<file path="config.mk">
export PLATFORM = ihp-sg13g2
export DESIGN_NAME = uart_mmio_ctrl
export DESIGN_NICKNAME = d
export VERILOG_FILES = /design/src/rtl/uart_mmio_pkg.sv /design/src/rtl/uart_mmio_ctrl_sync_fifo.sv /design/src/rtl/uart_mmio_ctrl.sv
export SDC_FILE = /design/constraint.sdc
export NUM_CORES = 1
export LEC_CHECK = 0
export BUFFER_PORTS_ARGS = -buffer_cell sg13g2_buf_2
export CORE_ASPECT_RATIO = 1.1
export CORE_UTILIZATION = 30
export DETAILED_ROUTE_END_ITERATION = 8
export SYNTH_ARGS = -nofsm -noshare
export SYNTH_HDL_FRONTEND = slang
export SYNTH_HIERARCHICAL = 1
export SYNTH_SLANG_ARGS = --single-unit
</file>
<file path="constraint.sdc">
create_clock -name clk -period 1.57 [get_ports clk]
set_input_delay 0 -clock clk [delete_from_list [all_inputs] [get_ports clk]]
set_output_delay 0 -clock clk [all_outputs]
set_load 0.05 [all_outputs]
</file>
<file path="src/rtl/uart_mmio_pkg.sv">
// uart_mmio_pkg: MMIO address map and control-register bit positions for uart_mmio_ctrl.
package uart_mmio_pkg;

  localparam logic [31:0] UART_CTRL_ADDR = 32'h8000_0000;
  localparam logic [31:0] UART_RX_ADDR   = 32'h8000_0004;
  localparam logic [31:0] UART_TX_ADDR   = 32'h8000_0008;

  // Control-register store bits
  localparam int CTRL_CLR_OVF  = 0;
  localparam int CTRL_FLUSH_RX = 1;

endpackage

</file>
<file path="src/rtl/uart_mmio_ctrl_sync_fifo.sv">
// sync_fifo: single-clock FIFO with push/pop/flush. Full/empty come from the
// registered count, so a push into a full FIFO is dropped even when a pop
// happens in the same cycle, and a pop of an empty FIFO is ignored.
// DEPTH=1 collapses to a single holding register.
module sync_fifo #(
  parameter int WIDTH = 8,
  parameter int DEPTH = 8
) (
  input  logic             clk,
  input  logic             rst_n,
  input  logic             i_push,
  input  logic [WIDTH-1:0] i_din,
  input  logic             i_pop,
  input  logic             i_flush,
  output logic             o_full,
  output logic             o_empty,
  output logic [WIDTH-1:0] o_head
);

  localparam int CW = $clog2(DEPTH) + 1;

  logic [CW-1:0] r_count;
  logic          w_push_ok;
  logic          w_pop_ok;

  assign o_full    = (r_count == CW'(DEPTH));
  assign o_empty   = (r_count == '0);
  // Flush discards everything, including a same-cycle push.
  assign w_push_ok = i_push && !o_full  && !i_flush;
  assign w_pop_ok  = i_pop  && !o_empty && !i_flush;

  // Occupancy count; flush empties the FIFO.
  always_ff @(posedge clk or negedge rst_n) begin
    if (!rst_n)       r_count <= '0;
    else if (i_flush) r_count <= '0;
    else              r_count <= r_count + CW'(w_push_ok) - CW'(w_pop_ok);
  end

  if (DEPTH == 1) begin : g_hold
    logic [WIDTH-1:0] r_hold;

    // Holding register, written only on an accepted push.
    always_ff @(posedge clk) begin
      if (w_push_ok) r_hold <= i_din;
    end

    assign o_head = o_empty ? '0 : r_hold;
  end else begin : g_ring
    localparam int AW = $clog2(DEPTH);

    logic [AW-1:0]    r_wr_ptr;
    logic [AW-1:0]    r_rd_ptr;
    logic [WIDTH-1:0] r_mem [DEPTH];

    // Read/write pointers; power-of-two depth lets them wrap naturally.
    always_ff @(posedge clk or negedge rst_n) begin
      if (!rst_n) begin
        r_wr_ptr <= '0;
        r_rd_ptr <= '0;
      end else if (i_flush) begin
        r_wr_ptr <= '0;
        r_rd_ptr <= '0;
      end else begin
        if (w_push_ok) r_wr_ptr <= r_wr_ptr + AW'(1);
        if (w_pop_ok)  r_rd_ptr <= r_rd_ptr + AW'(1);
      end
    end

    // Storage array, written only on an accepted push.
    always_ff @(posedge clk) begin
      if (w_push_ok) r_mem[r_wr_ptr] <= i_din;
    end

    assign o_head = o_empty ? '0 : r_mem[r_rd_ptr];
  end

endmodule

</file>
<file path="src/rtl/uart_mmio_ctrl.sv">
// uart_mmio_ctrl: MMIO front end for the UART. Buffers CPU TX bytes in a FIFO
// drained over valid/ready, captures RX bytes for CPU loads, and tracks
// dropped RX bytes in a sticky overflow flag.
// Build option: define UART_RX_FIFO_EN for an RX_DEPTH-entry RX FIFO;
// otherwise the RX buffer is a single holding register.
module uart_mmio_ctrl
  import uart_mmio_pkg::*;
#(
  parameter int TX_DEPTH = 8,
  parameter int RX_DEPTH = 8
) (
  input  logic        clk,
  input  logic        rst_n,
  input  logic [31:0] addr,
  input  logic        mmio_we,
  input  logic        mmio_re,
  input  logic [31:0] wdata,
  output logic [7:0]  tx_data,
  output logic        tx_valid,
  input  logic        tx_ready,
  input  logic [7:0]  rx_data,
  input  logic        rx_valid,
  output logic        trmt_full,
  output logic        recv_empty,
  output logic [7:0]  recv_data,
  output logic        rx_overflow
);

`ifdef UART_RX_FIFO_EN
  localparam int RX_BUF_DEPTH = RX_DEPTH;
`else
  // Single holding register; RX_DEPTH has no effect in this build.
  localparam int RX_BUF_DEPTH = (RX_DEPTH > 0) ? 1 : 1;
`endif

  logic w_tx_wr;
  logic w_rx_rd;
  logic w_ctrl_wr;
  logic w_rx_flush;
  logic w_ovf_clr;
  logic w_tx_empty;
  logic w_rx_full;
  logic w_rx_drop;
  logic r_rx_overflow;
  logic w_unused_wdata;

  // Full 32-bit address decode
  assign w_tx_wr    = mmio_we && (addr == UART_TX_ADDR);
  assign w_rx_rd    = mmio_re && (addr == UART_RX_ADDR);
  assign w_ctrl_wr  = mmio_we && (addr == UART_CTRL_ADDR);
  assign w_rx_flush = w_ctrl_wr && wdata[CTRL_FLUSH_RX];
  assign w_ovf_clr  = w_ctrl_wr && wdata[CTRL_CLR_OVF];
  // A byte arriving while the RX buffer is full at the start of the cycle is lost.
  assign w_rx_drop  = rx_valid && w_rx_full;

  assign w_unused_wdata = ^wdata[31:8];

  sync_fifo #(.WIDTH(8), .DEPTH(TX_DEPTH)) u_tx_fifo (
    .clk     (clk),
    .rst_n   (rst_n),
    .i_push  (w_tx_wr),
    .i_din   (wdata[7:0]),
    .i_pop   (tx_ready),
    .i_flush (1'b0),
    .o_full  (trmt_full),
    .o_empty (w_tx_empty),
    .o_head  (tx_data)
  );

  sync_fifo #(.WIDTH(8), .DEPTH(RX_BUF_DEPTH)) u_rx_fifo (
    .clk     (clk),
    .rst_n   (rst_n),
    .i_push  (rx_valid),
    .i_din   (rx_data),
    .i_pop   (w_rx_rd),
    .i_flush (w_rx_flush),
    .o_full  (w_rx_full),
    .o_empty (recv_empty),
    .o_head  (recv_data)
  );

  assign tx_valid = !w_tx_empty;

  // Sticky overflow flag; a new drop outranks a same-cycle clear.
  always_ff @(posedge clk or negedge rst_n) begin
    if (!rst_n)         r_rx_overflow <= 1'b0;
    else if (w_rx_drop) r_rx_overflow <= 1'b1;
    else if (w_ovf_clr) r_rx_overflow <= 1'b0;
  end

  assign rx_overflow = r_rx_overflow;

endmodule

</file>
==> reports/qor.yml, run 1 <==
nWellTaps: 0
endpoint: "tx_data[1]"
required_ns: 1.57
cp.arrival_ns: 1.43
utilization: 0.3957
multi_input_area_um2: 3271
place_inst: 537
min_period_over_period: 0.9084
instances_no_fill: 584
tightestPinTransition_ns: 0.5297
via_per_inst: 5.553
core.rowCount: 44
min_from: "wdata[1]"
r2r_end: "u_tx_fifo/g_ring.r_mem[3][7]"
cts_root_buf: "buf_8"
grt_usage: 0.05463
diodes: 0
core_area_um2: 25390
num-fill-cells: 1536
gp_congestion: 0.6358
area_delta_synth_final_pct: 30.19
initial_utilization: 0.3040
vdd_drop_max_mv: 10.29
drt.antenna.violating_nets: 0
grt_pass1_wl_mm: 23.52
clkTransAtPathRegs_ns: 0.03
post_dp_cell_area_um2: 8934
htreeDepth: 4
syn-cell-area_um2: 7717
synth_top_cell_area_share: 0.5333
rsz0062_at_grt: "no"
grt_pass1_vias: 3474
wl_per_cell_um: 26.17
drive_gt1_frac: 0.2021
yosys_most_used_dff: "dfrbpq_1"
yosys.area.top_type: "dfrbpq_1"
crit-reg2reg-launch: "u_tx_fifo/r_count[1]"
reg2reg_depth: 5
design_area_um2: 10050
skew_ns: 0.007431
grt_max_degree: 17
fin_nets: 652
yosysWarnings: 5
drv_fanout: 1
die_x_um: 187.9
grt_overflow_total: 0
worst-path-max-fanout: 8
clock_path_buffers: 2
leakage_nw: 1026
antenna_found_initial: 0
drv_cap: 0
p_per_area_nw_per_um2: 536.8
endpoint_kind: "output port"
ios: 98
reg2reg_slack_ns: 0.35
hp-class: "primary input to flip-flop"
ys_ff_latch: 84
synth.distinct_cells: 35
place.detailed.hpwl_mm: 10.93
setup_ws_ns: 0.1438
io_buffers: 73
slew_headroom: 0.7888
dieArea_um2: 38190
fin_tns_setup_ns: 0
cp-startpoint: "u_tx_fifo/g_ring.r_rd_ptr[2]"
syn_area_per_cell_um2: 20.36
slew_violations: 0
min_period_ns: 1.426
cp-start-kind: "flip-flop"
drt-pass1-iter-count: 4
regArea_um2: 4117
drc: 0
syn_inst: 379
synth.area.top_cells: "dfrbpq_1, mux2_1, nand2b_1, o21ai_1, and2_1"
cts_made_buffers: 17
cts_num_sinks: 84
cts_tree: "done"
via_count: 3243
die_h_um: 203.2
fmax_mhz: 701.2
critical_path_class: "flip-flop to output port"
violations: "fanout limit"
status: "complete, but fails checks"
wl_mm: 15.28
finalSetupViolCount: 0
ys_seq_area_frac: 0.5333
hold_violations: 0
drtIter0Drc: 194
clk_latency_ns: 0.30
dp_slack_ns: 0.06351
==> kinds of logic (layout without fill, tap and decap cells) <==
group                  after synthesis  after routing  share of synthesized area
multiplexers                        74             74                     0.1740
flip-flops                          84             84                     0.5333
other                                3             77                   0.002822
AO/OA/AOI/OAI                       65             65                    0.08649
XOR/XNOR                             5              5                   0.009405
AND/OR/NAND/NOR                    120            120                     0.1540
buffers and inverters               28            159                    0.03997
==> worst max-delay path, cell delays in order, from the launching register on <==
cell and delay [ns]:
dfrbpq_1 0.22, nor2b_1 0.47, a221oi_1 0.17, and2_1 0.13, buf_2 0.14
==> flip-flops by register name, indices dropped and copies added (netlist names) <==
register,cells
u_rx_fifo/o_full,1
u_tx_fifo/r_count,4
rx_overflow,1
u_rx_fifo/g_hold.r_hold,8
u_tx_fifo/g_ring.r_rd_ptr,3
u_tx_fifo/g_ring.r_wr_ptr,3
u_tx_fifo/g_ring.r_mem,64
==> cells in the mapped netlist, types with 5 or more instances <==
master	instances
nor2b_1	8
dfrbpq_1	84
mux2_1	74
buf_2	5
a221oi_1	9
nand2b_1	36
and3_1	5
nor4_2	5
and2_1	19
nand2_1	8
buf_1	8
a21oi_1	9
o21ai_1	36
a22oi_1	8
inv_1	7
nor2_1	15
nand3_1	5
==> worst min-delay path by stage <==
stage                                 endpoint  slack [ns]  cells after the start
global placement    u_rx_fifo/g_hold.r_hold[7]        0.19                      2
floorplan                          rx_overflow         0.1                      0
global route                  u_rx_fifo/o_full        0.02                      3
finish                        u_rx_fifo/o_full        0.02                      3
detailed placement  u_rx_fifo/g_hold.r_hold[1]        0.19                      2
CTS                           u_rx_fifo/o_full       0.008                      3
==> power breakdown <==
part | switching [mW] | internal, mW
clock | 0.712 | 1.55
combinational | 0.117 | 0.0945
sequential | 0.00740 | 2.92
total | 0.836 | 4.56
==> through the flow <==
step                      power, mW  hold slack, ns
after CTS                     5.429        0.007714
after global routing          5.530         0.01561
after global placement        3.124          0.1907
after floorplan               3.039         0.09701
after detailed placement      3.129          0.1904
final                         5.393         0.01915
==> routing by layer <==
metal,routed length (µm),up-vias,share of wire,global-route usage
Metal1,-,1729,-,-
Metal2,7516,1432,0.49,0.1257
Metal3,7292,82,0.48,0.09277
Metal4,476,0,0.031,0.003733
Metal5,0,-,0,0
==> repair_timing <==
| item | 4_1_cts | 5_1_grt |
|---|---|---|
| endpoints found under the setup margin | 0 | 1 |
| gates resized for setup | 0 | 2 |
| hold buffers | 18 | 0 |
| setup buffers | 0 | 0 |
| endpoints found under the hold margin | 69 | 0 |
==> final cells by class <==
cell class / instances / share of cell area
flip-flops and latches: 84 / 0.4098
repair buffers: 122 / 0.1234
clock buffers: 17 / 0.07459
inverters: 8 / 0.004515
clock inverters: 12 / 0.006502
tie cells: 77 / 0.05563
multi-input cells: 264 / 0.3256
==> layout by cell type (no fill, tap or decap), drive strengths merged, types with 3 or more instances in the layout <==
cell type	n
nand2	11
nor4	7
dlygate4sd3	18
xnor2	3
a221oi	9
nand2b	36
nand3	5
and2	19
and3	5
buf	121
a22oi	8
tiehi	72
o21ai	36
nor2b	8
tielo	5
inv	20
nor3	7
dfrbpq	84
nor2	15
mux2	74
a21oi	11
Power figures use the tool's default switching activity.
==> run 2: changes to the inputs <==
--- a/config.mk
+++ b/config.mk
@@ -5,9 +5,10 @@
 export SDC_FILE = /design/constraint.sdc
 export NUM_CORES = 1
 export LEC_CHECK = 0
-export BUFFER_PORTS_ARGS = -buffer_cell sg13g2_buf_2
+export ABC_AREA = 1
+export BUFFER_PORTS_ARGS = -buffer_cell sg13g2_buf_1
 export CORE_ASPECT_RATIO = 1.1
-export CORE_UTILIZATION = 30
+export CORE_UTILIZATION = 35
 export DETAILED_ROUTE_END_ITERATION = 8
 export SYNTH_ARGS = -nofsm -noshare
 export SYNTH_HDL_FRONTEND = slang
==> run 2 against run 1 <==
Effect of this change: die area decreased by 10%; clock-buffer cell count stayed put; hold slack improved by 0.0019 ns; the flow still finishes with violations (fanout limit); non-clock buffer count decreased by 5; design area shrank 0.38%; critical endpoint is now tx_data[6]; via count increased by 17%; highest routed layer is now Metal5.
==> reports/qor.yml, run 2 <==
ys_seq_area_frac: 0.5208  # -0.01249
wl_metal2_mm: 7.953  # +5.8%
core.rowCount: 41  # -6.8%
rsz0062_at_grt: "no"
drive_gt1_frac: 0.09141  # -0.1106
yosysWarnings: 5  # unchanged
drt.antenna.violating_nets: 0  # unchanged
wl_metal3_mm: 6.971  # -4.4%
hold_violations: 0  # unchanged
synth_common_cells: "nand2_1, dfrbpq_1, o21ai_1"
drt-pass1-iter-count: 4  # unchanged
drc: 0  # unchanged
ys_ff_latch: 84  # unchanged
grt_usage: 0.06232  # +0.007696
slew_headroom: 0.9070  # +0.1182
skew_ns: 0.01794  # +0.01051 ns
largest_reg_flops: 64  # unchanged
status: "complete, but fails checks"
final_cell_mix: "nand2_1, buf_1, dfrbpq_1"
die_h_um: 192.6  # -5.2%
min_period_over_period: 0.8851  # -0.02333
cp-start-kind: "flip-flop"
drv_cap: 0  # unchanged
finalSetupViolCount: 0  # unchanged
hp-class: "primary input to asynchronous set/reset pin"
cts_tree: "done"
die_x_um: 178.3  # -5.1%
ios: 98  # unchanged
wl_per_cell_um: 20.92  # -20%
diodes: 0  # unchanged
via_count: 3795  # +17%
clkTransAtPathRegs_ns: 0.03  # about the same
violations: "fanout limit"
syn_inst: 520  # +37%
initial_utilization: 0.3576  # +0.05368
post_dp_cell_area_um2: 9003  # +0.77%
min_period_ns: 1.390  # -0.03663 ns
reg2reg_depth: 10  # +5
tightestPinTransition_ns: 0.2333  # -0.2964 ns
io_buffers: 73  # unchanged
drv_fanout: 1  # unchanged
num-fill-cells: 1349  # -12%
required_ns: 1.57  # about the same
endpoint_kind: "output port"
layout_commonest_cell: "nand2_1"
core_area_um2: 22090  # -13%
cts_made_buffers: 17  # unchanged
slew_violations: 0  # unchanged
grt_pass1_vias: 4022  # +16%
p_per_area_nw_per_um2: 605.3  # +13%
setup_ws_ns: 0.1804  # +0.03663 ns
vdd_drop_max_mv: 19.67  # +91%
leakage_nw: 801.7  # -22%
cts_num_sinks: 84  # unchanged
fin_tns_setup_ns: 0  # unchanged
htreeDepth: 4  # unchanged
yosys.area.top_type: "dfrbpq_1"
syn_area_per_cell_um2: 15.20  # -25%
clk_latency_ns: 0.30  # about the same
utilization: 0.4530  # +0.05726
highest_layer: "Metal5"
reg2reg_slack_ns: 0.29  # -0.06 ns
wl_metal4_um: 177  # -63%
crit-reg2reg-launch: "u_tx_fifo/r_count[2]"
fmax_mhz: 719.6  # +2.6%
via_per_inst: 5.256  # -5.3%
syn-cell-area_um2: 7902  # +2.4%
antenna_found_initial: 0  # unchanged
worst-path-max-fanout: 8  # unchanged
drtIter0Drc: 156  # -20%
dp_slack_ns: 0.03503  # -0.02848 ns
area_delta_synth_final_pct: 26.66
r2r_end: "u_tx_fifo/r_count[3]"
wl_mm: 15.10  # -1.2%
grt_overflow_total: 0  # unchanged
regMostFlops: "u_tx_fifo/g_ring.r_mem"
design_area_um2: 10010  # -0.38%
yosysMostFrequentCell: "nand2_1"
nWellTaps: 0  # unchanged
top_regs: "u_tx_fifo/g_ring.r_mem (64), u_rx_fifo/g_hold.r_hold (8), u_tx_fifo/r_count (4)"
critical_path_class: "flip-flop to output port"
yosys_most_used_dff: "dfrbpq_1"
place.detailed.hpwl_mm: 11.82  # +8.1%
grt_max_degree: 17  # unchanged
gp_congestion: 0.6135  # -3.5%
grt_pass1_wl_mm: 24.47  # +4.0%
synth_top_cell_area_share: 0.5208  # -0.01249
dieArea_um2: 34330  # -10%
fin_nets: 790  # +21%
synth.distinct_cells: 31  # -11%
post-cts-setup-buffers: 0  # unchanged
cts_root_buf: "buf_8"
clock_path_buffers: 2  # unchanged
cp.arrival_ns: 1.39  # -0.04 ns
synth.area.top_cells: "dfrbpq_1, nand2_1, o21ai_1, nand3_1, nand2b_1"
run 2: kinds of logic (layout without fill, tap and decap cells):
logic type,after synthesis,after routing,synth area share
buffers and inverters,59,188,0.05764
AND/OR/NAND/NOR,279,279,0.3056
flip-flops,84,84,0.5208
other,3,76,0.002756
XOR/XNOR,2,2,0.003674
AO/OA/AOI/OAI,93,93,0.1095
run 2: what timing repair did:
item / CTS / global route
hold buffers: 11 / 0
endpoints found under the setup margin: 0 / 6
gates resized for setup: 0 / 6
endpoints found under the hold margin: 11 / 0
run 2: through the flow:
stage	hold WS, ns	total power [mW]	std cells
floorplan	0.09701	3.582	593
global placement	0.1732	3.801	682
detailed placement	0.1825	3.811	682
CTS	0.01599	6.091	722
global route	0.01760	6.286	722
finish	0.02103	6.058	722
run 2: metal layers:
| metal | vias up | global-route usage |
|---|---|---|
| Metal1 | 2089 | - |
| Metal2 | 1661 | 0.1517 |
| Metal3 | 43 | 0.1023 |
| Metal4 | 2 | 0 |
| Metal5 | - | 0 |
run 2: worst max path at each step:
stage / slack [ns] / to / cells past startpoint / startpoint
3_5_place_dp: 0.04 / u_tx_fifo/r_count[3] / 15 / addr[0]
3_3_place_gp: 0.1 / u_tx_fifo/r_count[3] / 13 / addr[1]
4_1_cts: 0.12 / tx_data[7] / 7 / u_tx_fifo/g_ring.r_rd_ptr[1]
5_1_grt: 0.02 / tx_data[6] / 7 / u_tx_fifo/g_ring.r_rd_ptr[1]
6_report: 0.18 / tx_data[6] / 7 / u_tx_fifo/g_ring.r_rd_ptr[0]
2_1_floorplan: 0.32 / u_tx_fifo/r_count[3] / 13 / addr[12]
run 2: layout make-up:
| class | count | area [µm²] | share of cell area |
|---|---|---|---|
| clock inverters | 12 | 65.32 | 0.006526 |
| multi-input cells | 374 | 3309 | 0.3307 |
| tie cells | 76 | 551.6 | 0.05511 |
| inverters | 42 | 232.2 | 0.02321 |
| clock buffers | 17 | 749.3 | 0.07487 |
| repair buffers | 117 | 985.2 | 0.09844 |
| flip-flops and latches | 84 | 4115 | 0.4112 |
run 2: worst max-delay path, stage by stage, from the launching register on:
cell,delay (ns)
dfrbpq_1,0.25
inv_1,0.08
buf_1,0.17
nand2b_1,0.07
nand3_1,0.12
nand3_1,0.06
and3_1,0.12
buf_1,0.20
run 2: report_power, final:
part | switching [mW] | internal (mW) | total [mW]
clock network | 0.696 | 1.55 | 2.24
logic | 0.538 | 0.280 | 0.818
registers | 0.0386 | 2.96 | 3.00
total | 1.27 | 4.78 | 6.06
==> run 3: changes to the inputs <==
--- a/config.mk
+++ b/config.mk
@@ -8,7 +8,8 @@
 export ABC_AREA = 1
 export BUFFER_PORTS_ARGS = -buffer_cell sg13g2_buf_1
 export CORE_ASPECT_RATIO = 1.1
-export CORE_UTILIZATION = 35
+export CORE_UTILIZATION = 37
+export CTS_CLUSTER_DIAMETER = 200
 export DETAILED_ROUTE_END_ITERATION = 8
 export SYNTH_ARGS = -nofsm -noshare
 export SYNTH_HDL_FRONTEND = slang
==> constraint.sdc (replaced) <==
create_clock -name clk -period 1.15 [get_ports clk]
set_input_delay 0 -clock clk [delete_from_list [all_inputs] [get_ports clk]]
set_output_delay 0 -clock clk [all_outputs]
set_load 0.05 [all_outputs]
==> run 3 against run 2 <==
Effect of this change: the flow still finishes with violations (fanout limit); clock-buffer cell count is the same; hold slack worse by 0.0039 ns; design area up 8.5%; power grew 43%; largest cell class unchanged; largest power group unchanged.
==> reports/qor.yml, run 3 (synthesis results as in run 2) <==
post_dp_cell_area_um2: 9535  # +5.9%
p_switching_mw: 1.846  # +45%
grt_overflow_total: 0  # unchanged
fmax_mhz: 871.9
vdd_drop_max_mv: 9.152  # -53%
num-fill-cells: 1205  # -11%
cts_tree: "done"
gp_congestion: 0.6092  # -0.70%
place.detailed.hpwl_mm: 12.45  # +5.3%
drv_fanout: 1  # unchanged
initial_utilization: 0.3767  # +0.01909
slew_violations: 0  # unchanged
reg2reg_slack_ns: 0.04  # -0.25 ns
cp.arrival_ns: 1.15  # -0.24 ns
design_area_um2: 10860  # +8.5%
p_seq_frac: 0.472  # -0.023
dieArea_um2: 32820  # -4.4%
cts_made_buffers: 17  # unchanged
fin_tns_setup_ns: 0  # unchanged
min_period_ns: 1.147
grt_max_degree: 17  # unchanged
fin_nets: 839  # +6.2%
p_comb_frac: 0.175  # +0.040
hold_ws_ns: 0.01717  # -0.003858 ns
drc: 0  # unchanged
violations: "fanout limit"
area_delta_synth_final_pct: 37.41
core_area_um2: 20970  # -5.1%
drtIter0Drc: 235  # +51%
instances_no_fill: 771  # +6.8%
place_inst: 721  # +5.7%
die_h_um: 188.3  # -2.2%
wl_per_cell_um: 20.91  # about the same
largest_reg_flops: 64  # unchanged
required_ns: 1.15  # -0.42 ns
total_power_mw: 8.678  # +43%
clk_latency_ns: 0.31  # about the same
io_buffers: 73  # unchanged
drt.antenna.violating_nets: 0  # unchanged
final_cell_mix: "buf_1, nand2_1, dfrbpq_1"
ios: 98  # unchanged
cp-startpoint: "u_tx_fifo/g_ring.r_rd_ptr[1]"
cp-start-kind: "flip-flop"
leakage_nw: 700.9  # -13%
via_per_inst: 5.274  # +0.33%
skew_ns: 0.02052  # +0.002581 ns
min_period_over_period: 0.9973
grt_pass1_wl_mm: 26.06  # +6.5%
endpoint_kind: "output port"
htreeDepth: 4  # unchanged
diodes: 0  # unchanged
die_x_um: 174.3  # -2.2%
drive_gt1_frac: 0.1388  # +0.04737
layout_commonest_cell: "buf_1"
antenna_found_initial: 0  # unchanged
regMostFlops: "u_tx_fifo/g_ring.r_mem"
drt-pass1-iter-count: 5  # +1
drv_cap: 0  # unchanged
clock_path_buffers: 2  # unchanged
p_clk_frac: 0.352  # -0.018
wl_mm: 16.12  # +6.7%
status: "complete, but fails checks"
via_count: 4066  # +7.1%
slew_headroom: 0.9066  # about the same
reg2reg_depth: 11  # +1
p_per_area_nw_per_um2: 799.3  # +32%
clkTransAtPathRegs_ns: 0.03  # about the same
tightestPinTransition_ns: 0.2342  # +0.0009542 ns
cts_num_sinks: 84  # unchanged
crit-reg2reg-launch: "u_tx_fifo/r_count[0]"
top_regs: "u_tx_fifo/g_ring.r_mem (64), u_rx_fifo/g_hold.r_hold (8), u_tx_fifo/r_count (4)"
critical_path_class: "flip-flop to output port"
hold_violations: 0  # unchanged
cts_root_buf: "buf_8"
finalSetupViolCount: 0  # unchanged
hp-class: "primary input to asynchronous set/reset pin"
core.rowCount: 40  # -2.4%
switching_share: 0.2127  # +0.002580
rsz0062_at_grt: "yes"
r2r_end: "u_tx_fifo/r_count[3]"
p_int_mw: 6.831  # +43%
grt_pass1_vias: 4230  # +5.2%
grt_usage: 0.06887  # +0.006546
worst-path-max-fanout: 8  # unchanged
endpoint: "tx_data[7]"
nWellTaps: 0  # unchanged
run 3: changes by cell type in the layout (fill, tap and decap cells not counted), moves of 3 or more:
cell,delta
dfrbpq_2,+4
buf_4,+18
nor2_1,-4
nand2_2,+4
buf_2,-17
buf_8,+20
nor2_2,+4
inv_1,-3
buf_1,+28
nand2_1,-4
dfrbpq_1,-4
run 3: metal layers:
| layer | global-route usage | up-vias | routed length, µm | part of all wire |
|---|---|---|---|---|
| Metal1 | - | 2194 | - | - |
| Metal2 | 0.1727 | 1805 | 8585 | 0.53 |
| Metal3 | 0.1098 | 65 | 7133 | 0.44 |
| Metal4 | 0 | 2 | 398 | 0.025 |
| Metal5 | 0 | - | 1 | 0.000062 |
run 3: layout make-up:
cell class / instances / area [µm²] / share of cell area
sequential: 84 / 4122 / 0.3797
multi-input combinational: 374 / 3360 / 0.3095
timing repair buffer: 166 / 1767 / 0.1628
clock buffer: 17 / 749.3 / 0.06902
tie: 76 / 551.6 / 0.05080
inverter: 42 / 241.3 / 0.02223
clock inverter: 12 / 65.32 / 0.006016
run 3: critical path, cell delays in order, from the launching register on:
cell and delay (ns):
dfrbpq_2 0.21, inv_2 0.05, nor2_2 0.11, buf_8 0.11, a22oi_1 0.07, nand3_1 0.05
and3_2 0.16, buf_8 0.10
run 3: power by group through the flow:
stage	sequential (mW)	clock [mW]	combinational, mW
2_1_floorplan	4.10	0	0.787
3_3_place_gp	4.12	0	1.27
3_5_place_dp	4.12	0	1.30
4_1_cts	4.10	3.11	1.45
5_1_grt	4.10	3.23	1.67
6_report	4.10	3.06	1.52
run 3: worst min-delay path by stage:
stage | startpoint | to | slack (ns) | depth (start not counted)
3_3_place_gp | rx_data[0] | u_rx_fifo/g_hold.r_hold[0] | 0.18 | 3
2_1_floorplan | rst_n | rx_overflow | 0.1 | 0
3_5_place_dp | rx_data[0] | u_rx_fifo/g_hold.r_hold[0] | 0.18 | 3
5_1_grt | rst_n | rx_overflow | 0.001 | 1
4_1_cts | wdata[6] | u_tx_fifo/g_ring.r_mem[6][6] | 0.003 | 3
6_report | rst_n | u_tx_fifo/r_count[3] | 0.02 | 1
run 3: timing repair:
item	4_1_cts	5_1_grt
hold buffers	11	0
setup endpoints to repair	12	64
pin swaps	7	11
gates resized for setup	30	24
hold endpoints to repair	11	0
setup buffers	5	9
run 3: stage by stage:
stage	utilization	worst slack, ns
floorplan	-	-0.09850
global placement	0.4546	-0.1873
detailed placement	0.4546	-0.3224
CTS	0.5089	-0.02180
global route	0.5176	-0.1189
finish	0.5176	0.003135
